--- src/rtl/if_stage_pkg.sv ---
// Shared pipeline definitions for the fetch stage: widths, reset constants, FSM codes, IF/ID bundle.
// Latency: n/a (types and constants only).
// Backpressure: n/a.
package if_stage_pkg;

  localparam int          P_XLEN     = 32;
  localparam logic [31:0] P_RESET_PC = 32'h0000_0000;
  localparam logic [31:0] P_NOP_INST = 32'h0000_0013;  // addi x0,x0,0

  // Fetch FSM encodings
  localparam logic [1:0] ST_RUN        = 2'd0;
  localparam logic [1:0] ST_WAIT       = 2'd1;
  localparam logic [1:0] ST_REDIR_WAIT = 2'd2;

  typedef struct packed {
    logic [P_XLEN-1:0] pc;
    logic [P_XLEN-1:0] pc_plus4;
    logic [31:0]       inst;
    logic              valid;
  } if_id_t;

  // Clear the two low bits of a redirect target
  function automatic logic [P_XLEN-1:0] align4(input logic [P_XLEN-1:0] a);
    return {a[P_XLEN-1:2], 2'b00};
  endfunction

endpackage

--- src/rtl/if_stage_if_id_reg.sv ---
// IF/ID pipeline register with flush (bubble), load and implicit hold.
// Latency: one cycle from i_load to outputs.
// Backpressure: holds contents whenever neither i_load nor i_flush is asserted; flush wins over load.
module if_id_reg
  import if_stage_pkg::*;
#(
  parameter logic [31:0] NOP_INST = P_NOP_INST
) (
  input  logic              clk,
  input  logic              reset_n,
  input  logic              i_load,
  input  logic              i_flush,
  input  logic [P_XLEN-1:0] i_pc,
  input  logic [31:0]       i_inst,
  output logic [P_XLEN-1:0] o_pc,
  output logic [P_XLEN-1:0] o_pc_plus4,
  output logic [31:0]       o_inst,
  output logic              o_valid
);

  if_id_t r_ifid;

  // Register update: reset to a bubble, flush inserts a bubble, load captures a fetched word
  always_ff @(posedge clk) begin
    if (!reset_n) begin
      r_ifid.pc       <= '0;
      r_ifid.pc_plus4 <= P_XLEN'(4);
      r_ifid.inst     <= NOP_INST;
      r_ifid.valid    <= 1'b0;
    end else if (i_flush) begin
      // pc fields are left alone; they carry no meaning while valid is low
      r_ifid.inst     <= NOP_INST;
      r_ifid.valid    <= 1'b0;
    end else if (i_load) begin
      r_ifid.pc       <= i_pc;
      r_ifid.pc_plus4 <= i_pc + P_XLEN'(4);
      r_ifid.inst     <= i_inst;
      r_ifid.valid    <= 1'b1;
    end
  end

  assign o_pc       = r_ifid.pc;
  assign o_pc_plus4 = r_ifid.pc_plus4;
  assign o_inst     = r_ifid.inst;
  assign o_valid    = r_ifid.valid;

endmodule

--- src/rtl/if_stage.sv ---
// Instruction fetch: PC, next-PC select, imem handshake, IF/ID register. Optional MISALIGN_CHECK_EN adds inst_misaligned.
// Latency: one cycle from accepted fetch (imem_req & imem_ready) to valid_id.
// Backpressure: imem_ready=0 holds imem_addr; Load_hazard holds PC and IF/ID; a redirect during a wait is deferred until the fetch completes.
module if_stage
  import if_stage_pkg::*;
#(
  parameter int               XLEN     = P_XLEN,
  parameter logic [XLEN-1:0]  RESET_PC = P_RESET_PC,
  parameter logic [31:0]      NOP_INST = P_NOP_INST
) (
  input  logic            clk,
  input  logic            reset_n,
  input  logic            Load_hazard,
  input  logic            Branch_hazard,
  input  logic [XLEN-1:0] branch_target_exe,
  output logic            imem_req,
  output logic [XLEN-1:0] imem_addr,
  input  logic            imem_ready,
  input  logic [31:0]     imem_rdata,
  output logic [XLEN-1:0] pc_id,
  output logic [XLEN-1:0] pc_plus4_id,
  output logic [31:0]     inst_id,
  output logic            valid_id,
`ifdef MISALIGN_CHECK_EN
  output logic            inst_misaligned,
`endif
  output logic            flush_ex
);

  logic [XLEN-1:0] r_pc;
  logic [XLEN-1:0] r_tgt;
  logic [1:0]      r_state;

  logic [XLEN-1:0] w_pc_nxt;
  logic [XLEN-1:0] w_tgt_nxt;
  logic [1:0]      w_state_nxt;
  logic            w_id_load;
  logic            w_id_flush;
  logic            w_redir;
  logic [XLEN-1:0] w_redir_tgt;
  logic [XLEN-1:0] w_redir_pc;

  assign imem_req  = reset_n;
  assign imem_addr = r_pc;
  assign flush_ex  = Branch_hazard | Load_hazard;

  // Next-state and next-PC selection; branch beats load stall, and REDIR_WAIT ignores load stalls
  always_comb begin
    w_pc_nxt    = r_pc;
    w_tgt_nxt   = r_tgt;
    w_state_nxt = r_state;
    w_id_load   = 1'b0;
    w_id_flush  = 1'b0;
    w_redir     = 1'b0;
    w_redir_tgt = branch_target_exe;

    case (r_state)
      ST_REDIR_WAIT: begin
        // ID already holds a bubble; keep it and keep the address until the old fetch retires
        if (Branch_hazard) begin
          w_tgt_nxt = branch_target_exe;
        end
        if (imem_ready) begin
          w_redir     = 1'b1;
          w_redir_tgt = Branch_hazard ? branch_target_exe : r_tgt;
          w_state_nxt = ST_RUN;
        end
      end
      default: begin
        // RUN and WAIT share rules; any completed fetch or redirect returns to RUN
        if (Branch_hazard) begin
          w_id_flush = 1'b1;
          if (imem_ready) begin
            w_redir     = 1'b1;
            w_state_nxt = ST_RUN;
          end else begin
            w_tgt_nxt   = branch_target_exe;
            w_state_nxt = ST_REDIR_WAIT;
          end
        end else if (Load_hazard) begin
          // word fetched this cycle (if any) is discarded and re-fetched
          w_state_nxt = r_state;
        end else if (imem_ready) begin
          w_id_load   = 1'b1;
          w_pc_nxt    = r_pc + XLEN'(4);
          w_state_nxt = ST_RUN;
        end else begin
          w_id_flush  = 1'b1;
          w_state_nxt = ST_WAIT;
        end
      end
    endcase

`ifdef MISALIGN_CHECK_EN
    w_redir_pc = align4(w_redir_tgt);
`else
    w_redir_pc = w_redir_tgt;
`endif
    if (w_redir) begin
      w_pc_nxt = w_redir_pc;
    end
  end

  // PC, pending redirect target and FSM state
  always_ff @(posedge clk) begin
    if (!reset_n) begin
      r_pc    <= RESET_PC;
      r_tgt   <= '0;
      r_state <= ST_RUN;
    end else begin
      r_pc    <= w_pc_nxt;
      r_tgt   <= w_tgt_nxt;
      r_state <= w_state_nxt;
    end
  end

`ifdef MISALIGN_CHECK_EN
  logic r_misaligned;

  // Flag set by a redirect to an unaligned target, cleared by the next instruction that enters ID
  always_ff @(posedge clk) begin
    if (!reset_n) begin
      r_misaligned <= 1'b0;
    end else if (w_redir) begin
      r_misaligned <= |w_redir_tgt[1:0];
    end else if (w_id_load) begin
      r_misaligned <= 1'b0;
    end
  end

  assign inst_misaligned = r_misaligned;
`endif

  if_id_reg #(
    .NOP_INST (NOP_INST)
  ) u_if_id_reg (
    .clk        (clk),
    .reset_n    (reset_n),
    .i_load     (w_id_load),
    .i_flush    (w_id_flush),
    .i_pc       (r_pc),
    .i_inst     (imem_rdata),
    .o_pc       (pc_id),
    .o_pc_plus4 (pc_plus4_id),
    .o_inst     (inst_id),
    .o_valid    (valid_id)
  );

endmodule

--- config.mk ---
export PLATFORM = ihp-sg13g2
export DESIGN_NAME = if_stage
export DESIGN_NICKNAME = d
export VERILOG_FILES = /design/src/rtl/if_stage_pkg.sv /design/src/rtl/if_stage_if_id_reg.sv /design/src/rtl/if_stage.sv
export SDC_FILE = /design/constraint.sdc
export NUM_CORES = 1
export LEC_CHECK = 0
export BUFFER_PORTS_ARGS = -buffer_cell sg13g2_buf_2
export CAP_MARGIN = 15
export CORE_AREA = 17 17 186 189
export CTS_CLUSTER_DIAMETER = 120
export DETAILED_ROUTE_END_ITERATION = 12
export DIE_AREA = 0 0 203 206
export GPL_ROUTABILITY_DRIVEN = 0
export PLACE_DENSITY = 0.8
export REMOVE_ABC_BUFFERS = 1
export SETUP_SLACK_MARGIN = 0.5
export SLEW_MARGIN = 20
export SYNTH_ARGS = -nofsm -noshare
export SYNTH_HDL_FRONTEND = slang
export SYNTH_SLANG_ARGS = --single-unit
export TNS_END_PERCENT = 20
--- constraint.sdc ---
create_clock -name clk -period 2.98 [get_ports clk]
set_input_delay 0.596 -clock clk [delete_from_list [all_inputs] [get_ports clk]]
set_output_delay 0.596 -clock clk [all_outputs]
set_load 0.05 [all_outputs]
==> results of run 1 <==
per-stage QoR:
stage | cells | util [%] | total power [mW] | worst slack (ns) | area [um2]
global placement | 1322 | 63.05 | 3.575 | 0.8051 | 18070
floorplan | 1014 | - | 3.399 | -1.843 | 15470
CTS | 1372 | 68.31 | 5.885 | 1.051 | 19580
detailed placement | 1322 | 63.05 | 3.586 | 0.7429 | 18070
global route | 1372 | 68.31 | 6.040 | 0.9164 | 19580
finish | 1372 | 68.31 | 5.874 | 1.035 | 19580
cell usage after synthesis, drive strengths merged (12+ instances only):
library cell,n
a22oi,17
nor2,46
buf,107
dfrbpq,161
nand3,32
nor3,29
nand2b,44
nand4,13
nand2,187
o21ai,61
xor2,14
mux2,15
xnor2,12
a21oi,137
and2,15
final cells by class:
class                           count  area (um2)
Fill cell                        1387        9081
Tie cell                          161        1168
Timing Repair Buffer              308        2600
Clock inverter                      1       5.443
Sequential cell                   161        7887
Multi-Input combinational cell    684        6367
Inverter                            8       45.36
Clock buffer                       49        1504
metal layers:
metal / wire, um / part of all wire [%]
Metal5: 0 / 0
Metal4: 1469 / 4.1
Metal3: 16270 / 45
Metal2: 18030 / 50
how the worst max path moves through the flow:
| stage | end | cells after the start | slack, ns | from |
|---|---|---|---|---|
| after global placement | u_if_id_reg.o_inst[23] | 10 | 0.81 | Branch_hazard |
| final | imem_addr[30] | 7 | 1.04 | imem_addr[4] |
| after global routing | imem_addr[30] | 7 | 0.92 | imem_addr[4] |
| after CTS | imem_addr[30] | 7 | 1.05 | imem_addr[4] |
| after detailed placement | u_if_id_reg.o_inst[14] | 10 | 0.74 | Branch_hazard |
| after floorplan | u_if_id_reg.o_pc_plus4[31] | 5 | -1.84 | Branch_hazard |
sequential cells by signal, summed over array words and instances, names as in the netlist:
name / cells
imem_addr: 32
r_tgt: 32
u_if_id_reg.o_inst: 32
u_if_id_reg.o_pc_plus4: 32
u_if_id_reg.o_pc: 30
r_state: 2
u_if_id_reg.o_valid: 1
kinds of logic after synthesis:
family / Yosys count / synth area share, %
compound gates: 237 / 15.00
other cells: 1 / 0.04764
xor+xnor: 26 / 2.477
mux: 15 / 1.786
buf+inv: 115 / 6.395
simple gates: 406 / 22.52
flops: 161 / 51.77
power by group through the flow:
| stage | registers, mW | clock network [mW] | logic, mW |
|---|---|---|---|
| finish | 3.08 | 2.30 | 0.491 |
| global placement | 3.10 | 0 | 0.474 |
| global route | 3.09 | 2.42 | 0.532 |
| CTS | 3.08 | 2.32 | 0.486 |
| detailed placement | 3.10 | 0 | 0.483 |
| floorplan | 3.20 | 0 | 0.200 |
worst reg2reg max path, stage by stage (launching register included):
cell,delay [ns]
dfrbpq_1,0.26
nand4_1,0.14
buf_1,0.21
nor4_2,0.37
nand4_1,0.43
buf_1,0.18
or4_1,0.19
nand3_1,0.05
==> metrics, run 1 <==
status finished, violations left; violated checks fanout limit; drc violations 0; synth top area cells dfrbpq_1 (52%), nand2_1 (8.9%), a21oi_1 (8.1%); class of the tightest hold or removal check flip-flop to flip-flop; Cell variety after synth 35; initial antenna violation count 0; # resized after CTS 0; Post-synth top flop dfrbpq_1; # IOs 200; num rows 45; Least-Margin Pin Slew 0.5851 ns; syn_area_per_cell 15.85 um2; clock sink total 161; R2R depth 7; most common cell after layout, fill and taps aside buf_2; Starting DRT DRC Count 398; sequential area share after synthesis 51.77%; number of well taps 0; CP Cell Sequence nand4_1 > buf_1 > nor4_2 > nand4_1 > buf_1 > or4_1 > nand3_1; Synth Register Bits 161; Slowest-stage cell, CP nand4_1; share of cells above drive strength 1 18.73%; Final Max Slew Viols 0; Num CTS Buffers 49; post-CTS setup buffer count 0; Total Routing Usage GR 11.39%; Clk pin slew, worst setup/hold paths 0.02 ns; pins over their fanout limit 1; total negative slack 0 ns; vias 7,875; leakage 686.0 nW; CP Max Fanout 8; Crit path required time 3.23 ns; WP data arrival 2.19 ns; hold path depth 2; final net count 1,442; largest net degree at the start of global routing 17; die area 41,820 um2; Worst Setup Start Kind flip-flop; internal power 4.779 mW; Detailed Place HPWL 27.79 mm; synth warn 1; post-route minimum period 1.945 ns; switching power of the nets 1.095 mW; commonest cells after routing, fill and taps aside buf_2 (201), nand2_1 (187), dfrbpq_1 (161), tiehi (161), a21oi_1 (136); Seq pwr share 52.4%; routing usage on Metal4 0.1841%; CP Capture Type flip-flop; core area 28,660 um2; Sw Share 18.64%; Post-Syn Area 15,240 um2; VDD IR-drop max 0.006835 V; die span in y 206 um; vias in the first global route 8,129; setup slack, reg-to-reg 1.04 ns; # setup viols final 0; final hold vios 0; first-pass GRT wire length 55.09 mm; area delta synth->final 28.50%; Worst R2R Start imem_addr[4]; H-tree levels 5; Metal3 Usage GRT 18.13%; Combinational Power Share 8.4%; Worst R2R End imem_addr[30]; ANT cells 0; crit-path max cell delay 0.42 ns; Endpoint, Worst Hold u_if_id_reg.o_valid; crit-path leading delay family simple AND/OR/NAND/NOR gates; largest area contributor in the netlist dfrbpq_1; GRT busiest layer Metal2; Final Skew 0.005040 ns; Buf+Inv Stages, Crit Path 2; Die Wd 203 um; Metal2 usage in global routing 28.54%; DR vias/cell 5.740; Port-buffer cells 199; Post-Synthesis Cells 961; worst min-delay path startpoint u_if_id_reg.o_valid; Worst-Skew Late Latency 0.37 ns; Routed Antenna Nets 0; Max Cap Violations 0; # hold bufs at CTS 0; f_max 0.5142 GHz; Max Buffers Root-to-Sink 3; TritonRoute pass-1 iters 4; slew margin rel. 76.67%; Initial Utilization 53.16%; unrepaired setup endpoints after global routing false; clock share of power 39.2%; crit share post-route 65.26%; post-synth top area share 51.77%; Detailed Route WL 35.76 mm; worst hold margin 0.2923 ns; GRT overflow 0; pwr dens 300.0 nW/um2; CTS Root Buffer Type buf_8; CTS tree done; worst setup path category flip-flop to flip-flop; DR WL/cell 26.06 um
Note: power is estimated with default switching activity, not from simulation.
==> inputs of run 2 (changes only) <==
- clock period: 2.98 -> 1.95 ns (I/O delays scaled with it)
==> metrics, run 2 (same netlist as run 1, synthesis figures left out) <==
status finished, violations left (unchanged); violated checks fanout limit (unchanged); num rows 45 (unchanged); Starting DRT DRC Count 477 (was 398); Worst-Skew Late Latency 0.37 ns (about the same); CP Max Fanout 8 (unchanged); Num CTS Buffers 49 (unchanged); crit share post-route 76.37%; crit-path leading delay family buffers and inverters (was simple AND/OR/NAND/NOR gates); H-tree levels 5 (unchanged); # fillers 1,382 (was 1,387); share of cells above drive strength 1 20.26% (was 18.73%); Worst Setup Start Kind primary input (was flip-flop); Max Cap Violations 0 (unchanged); class of the tightest hold or removal check primary input to flip-flop (was flip-flop to flip-flop); VDD IR-drop max 0.008072 V (was 0.006835 V); ANT cells 0 (unchanged); sequential cell area 7894 um2 (was 7887 um2); first-pass GRT wire length 54.49 mm (was 55.09 mm); vias in the first global route 7,959 (was 8,129); # IOs 200 (unchanged); WP data arrival 1.10 ns (was 2.19 ns); DR WL/cell 25.44 um (was 26.06 um); CTS tree done (unchanged); unrepaired setup endpoints after global routing true (was false); clock sink total 161 (unchanged); total placed cells including tap cells 1,337 (was 1,322); Die Wd 203 um (unchanged); Detailed Place HPWL 27.43 mm (was 27.79 mm); crit-path max cell delay 0.18 ns (was 0.42 ns); Max Buffers Root-to-Sink 3 (unchanged); worst setup path category primary input to primary output (was flip-flop to flip-flop); slew margin rel. 84.90% (was 76.67%); DP Area 18,240 um2 (was 18,070 um2); total power 9.013 mW (was 5.874 mW); multi-input logic area 6390 um2 (was 6367 um2); pwr dens 451.3 nW/um2 (was 300.0 nW/um2); TritonRoute pass-1 iters 5 (was 4); CP Capture Type primary output (was flip-flop); vias 7,947 (was 7,875); most common cell after layout, fill and taps aside buf_2 (unchanged); Routed Antenna Nets 0 (unchanged); # setup viols final 0 (unchanged); Detailed Route WL 35.80 mm (was 35.76 mm); CP Cell Sequence buf_2 > buf_1 > buf_1 > or2_1 > buf_2 (was nand4_1 > buf_1 > nor4_2 > nand4_1 > buf_1 > or4_1 > nand3_1); Initial Utilization 53.16% (unchanged); number of well taps 0 (unchanged); Crit path required time 1.56 ns (was 3.23 ns); CTS Root Buffer Type buf_8 (unchanged); Port-buffer cells 199 (unchanged); total negative slack 0 ns (unchanged); Total Routing Usage GR 11.29% (was 11.39%); Clk pin slew, worst setup/hold paths 0.03 ns (was 0.02 ns); initial antenna violation count 0 (unchanged); Buf+Inv Stages, Crit Path 4 (was 2); GRT overflow 0 (unchanged); area delta synth->final 31.08% (was 28.50%); drc violations 0 (unchanged); Final Max Slew Viols 0 (unchanged); die area 41,820 um2 (unchanged); post-route minimum period 1.489 ns; pins over their fanout limit 1 (unchanged); Design Area, Final 19,970 um2 (was 19,580 um2); f_max 0.6715 GHz; core area 28,660 um2 (unchanged); Final Skew 0.005002 ns (was 0.005040 ns); Slowest-stage cell, CP buf_1 (was nand4_1); largest net degree at the start of global routing 17 (unchanged); die span in y 206 um (unchanged); final net count 1,477 (was 1,442); final hold vios 0 (unchanged); DR vias/cell 5.648 (was 5.740); final worst slack 0.4608 ns (was 1.035 ns); Least-Margin Pin Slew 0.3787 ns (was 0.5851 ns); Place WS 0.3527 ns (was 0.7429 ns); commonest cells after routing, fill and taps aside buf_2 (209), nand2_1 (187), tiehi (161), dfrbpq_1 (157), a21oi_1 (136) (was buf_2 (201), nand2_1 (187), dfrbpq_1 (161), tiehi (161), a21oi_1 (136)); leakage 665.3 nW (was 686.0 nW); Final Non-Filler Cells 1,407 (was 1,372)
run 2: changes by cell type in the layout (fill, tap and decap cells not counted), sizes merged:
| cell | change |
|---|---|
| buf | +35 |
run 2: per-stage QoR:
step | util (%) | hold WS (ns)
3_5_place_dp | 63.65 | 0.2902
5_1_grt | 69.69 | 0.1530
3_3_place_gp | 63.65 | 0.2827
4_1_cts | 69.23 | 0.1602
6_report | 69.69 | 0.1912
2_1_floorplan | - | 0.2812
run 2: worst register-to-register path, delay by kind of cell, from the launching register on:
family	cells	stage delay, ns
simple gates	4	0.71
buf+inv	2	0.21
flops	1	0.22
compound gates	1	0.13
run 2: cell type report:
cell class / instances / area share [%]
Clock inverter: 1 / 0.02726
Sequential cell: 161 / 39.53
Timing Repair Buffer: 343 / 14.83
Clock buffer: 49 / 7.532
Multi-Input combinational cell: 684 / 32.00
Tie cell: 161 / 5.851
Inverter: 8 / 0.2362
run 2: worst paths after layout:
path	start	to	slack (ns)	cells past startpoint
worst max-delay path	Branch_hazard	flush_ex	0.46	5
worst min-delay path	imem_rdata[24]	u_if_id_reg.o_inst[24]	0.19	3
worst max register to register	imem_addr[5]	imem_addr[23]	0.54	7
worst min register to register	u_if_id_reg.o_valid	u_if_id_reg.o_valid	0.29	2
run 2: metal layers:
metal,vias up,wire [um],track usage (%)
Metal5,-,47,0
Metal4,5,1491,0.1949
Metal3,233,16170,18.03
Metal2,3596,18090,28.21
Metal1,4113,-,-
run 2: what timing repair did:
| action | 4_1_cts | 5_1_grt |
|---|---|---|
| gates resized for setup | 2 | 12 |
| hold buffers | 0 | 0 |
| setup buffers | 9 | 11 |
| pin swaps | 6 | 6 |
| endpoints found under the setup margin | 36 | 101 |
run 2: report_power, final:
part	total (mW)	internal (mW)	switching [mW]
Sequential	4.71	4.63	0.0754
Clock	3.54	2.43	1.10
Combinational	0.770	0.255	0.514
Total	9.01	7.32	1.69
==> inputs of run 3 (changes only) <==
- CORE_AREA: 17 17 186 189 -> 17 17 193 196
- DIE_AREA: 0 0 203 206 -> 0 0 210 213
- PLACE_DENSITY: 0.8 -> 0.78
- clock period: 1.95 -> 1.29 ns (I/O delays scaled with it)
==> metrics, run 3 (same netlist as run 1, synthesis figures left out) <==
worst setup path category flip-flop to flip-flop (was primary input to primary output); post-route minimum period 1.442 ns; DP Area 18,970 um2 (was 18,240 um2); number of well taps 0 (unchanged); CP Capture Type flip-flop (was primary output); Least-Margin Pin Slew 0.2685 ns (was 0.3787 ns); TritonRoute pass-1 iters 4 (was 5); Detailed Place HPWL 29.18 mm (was 27.43 mm); GRT overflow 0 (unchanged); Max Cap Violations 0 (unchanged); Die Wd 210 um (was 203 um); Max Buffers Root-to-Sink 3 (unchanged); ANT cells 0 (unchanged); Final Skew 0.008236 ns (was 0.005002 ns); pins over their fanout limit 1 (unchanged); Clk pin slew, worst setup/hold paths 0.03 ns (about the same); DR vias/cell 6.391 (was 5.648); CTS Root Buffer Type buf_8 (unchanged); Num CTS Buffers 49 (unchanged); area delta synth->final 70.37% (was 31.08%); vias 9,676 (was 7,947); die span in y 213 um (was 206 um); crit-path leading delay family simple AND/OR/NAND/NOR gates (was buffers and inverters); DR WL/cell 33.87 um (was 25.44 um); # fillers 864 (was 1,382); Worst Setup Start Kind flip-flop (was primary input); crit share post-route 111.8%; status finished, violations left (unchanged); Buf+Inv Stages, Crit Path 2 (was 4); Detailed Route WL 51.27 mm (was 35.80 mm); Most Frequent Cell on Critical Path buf_2; first-pass GRT wire length 59.38 mm (was 54.49 mm); Worst-Skew Late Latency 0.37 ns (about the same); Port-buffer cells 199 (unchanged); CP Cell Sequence nand4_1 > nor4_2 > buf_2 > buf_2 > nand3_1 > xor2_1 > a21oi_1 (was buf_2 > buf_1 > buf_1 > or2_1 > buf_2); H-tree levels 5 (unchanged); Initial Utilization 49.88% (was 53.16%); vias in the first global route 8,592 (was 7,959); core area 30,550 um2 (was 28,660 um2); final net count 1,584 (was 1,477); unrepaired setup endpoints after global routing true (unchanged); slew margin rel. 89.29% (was 84.90%); Final Max Slew Viols 0 (unchanged); leakage 632.2 nW (was 665.3 nW); # setup viols final 28 (was 0); pwr dens 566.8 nW/um2 (was 451.3 nW/um2); num rows 46 (was 45); # IOs 200 (unchanged); share of cells above drive strength 1 44.91% (was 20.26%); CTS tree done (unchanged); class of the tightest hold or removal check primary input to flip-flop (unchanged); Worst R2R Start imem_addr[10] (was imem_addr[5]); final hold vios 0 (unchanged); Worst Setup SP imem_addr[10] (was Branch_hazard); commonest cells after routing, fill and taps aside tiehi (161), buf_8 (153), buf_2 (151), buf_1 (97), nand2_1 (94) (was buf_2 (209), nand2_1 (187), tiehi (161), dfrbpq_1 (157), a21oi_1 (136)); clock sink total 161 (unchanged); final worst slack -0.1517 ns (was 0.4608 ns); WP data arrival 1.67 ns (was 1.10 ns); crit-path max cell delay 0.22 ns (was 0.18 ns); CP Max Fanout 3 (was 8); largest net degree at the start of global routing 17 (unchanged); Routed Antenna Nets 0 (unchanged); die area 44,730 um2 (was 41,820 um2); drc violations 0 (unchanged); most common cell after layout, fill and taps aside tiehi (was buf_2); violated checks fanout limit, setup timing (was fanout limit); Design Area, Final 25,960 um2 (was 19,970 um2); initial antenna violation count 0 (unchanged); Crit path required time 1.52 ns (was 1.56 ns); worst min-delay path startpoint imem_rdata[2] (was imem_rdata[24]); Slowest-stage cell, CP nand4_1 (was buf_1); Total Routing Usage GR 11.48% (was 11.29%); Starting DRT DRC Count 959 (was 477); total negative slack -1.523 ns (was 0 ns); f_max 0.6936 GHz; # hold bufs at CTS 0 (unchanged); VDD IR-drop max 0.01086 V (was 0.008072 V)
-- run 3: where the power goes --
group          switching, mW  internal [mW]  total (mW)
clock                   1.77           3.68        5.45
sequential             0.116           7.02        7.14
combinational           1.08           1.04        2.12
total                   2.97           11.7        14.7
-- run 3: final cells by class --
cell class / instances / area (um2) / share of cell area, %
multi-input combinational: 684 / 7267 / 28.00
inverter: 8 / 45.36 / 0.1748
tie: 161 / 1168 / 4.502
clock inverter: 1 / 5.443 / 0.02097
sequential: 161 / 8021 / 30.90
clock buffer: 49 / 1504 / 5.795
timing repair buffer: 450 / 7945 / 30.61
-- run 3: worst paths after layout --
check,to,slack [ns],cells after the start
worst min register to register,u_if_id_reg.o_inst[22],0.29,2
worst max-delay path,u_if_id_reg.o_pc_plus4[26],-0.15,7
worst max register to register,u_if_id_reg.o_pc_plus4[26],-0.15,7
worst min-delay path,u_if_id_reg.o_inst[2],0.07,3
-- run 3: through the flow --
step / utilization, % / hold WS [ns] / instances / setup slack (ns) / power, mW
after floorplan: - / 0.2812 / 1014 / -3.234 / 7.853
after global placement: 62.05 / 0.2789 / 1393 / -0.05756 / 8.366
after detailed placement: 62.09 / 0.2835 / 1395 / -0.2870 / 8.389
after CTS: 71.18 / 0.03748 / 1484 / 0.05691 / 13.88
after global routing: 84.97 / 0.04150 / 1514 / -0.2035 / 15.05
final: 84.97 / 0.06544 / 1514 / -0.1517 / 14.71
-- run 3: routing by layer --
layer | share of wire, % | routed length, um | global-route usage, % | vias up
Metal1 | - | - | - | 4341
Metal2 | 50 | 25610 | 28.35 | 4634
Metal3 | 40 | 20760 | 18.44 | 692
Metal4 | 9.5 | 4859 | 0.3504 | 9
Metal5 | 0.074 | 38 | 0 | -
-- run 3: timing repair --
item,in CTS,in global routing
resized for setup,138,574
setup buffers,39,30
pin swaps,55,135
endpoints found under the setup margin,290,290
hold endpoints to repair,0,0
-- run 3: tightest hold or removal path: stages --
cell,delay [ns]
buf_2,0.06
nand2_2,0.03
a21oi_2,0.05
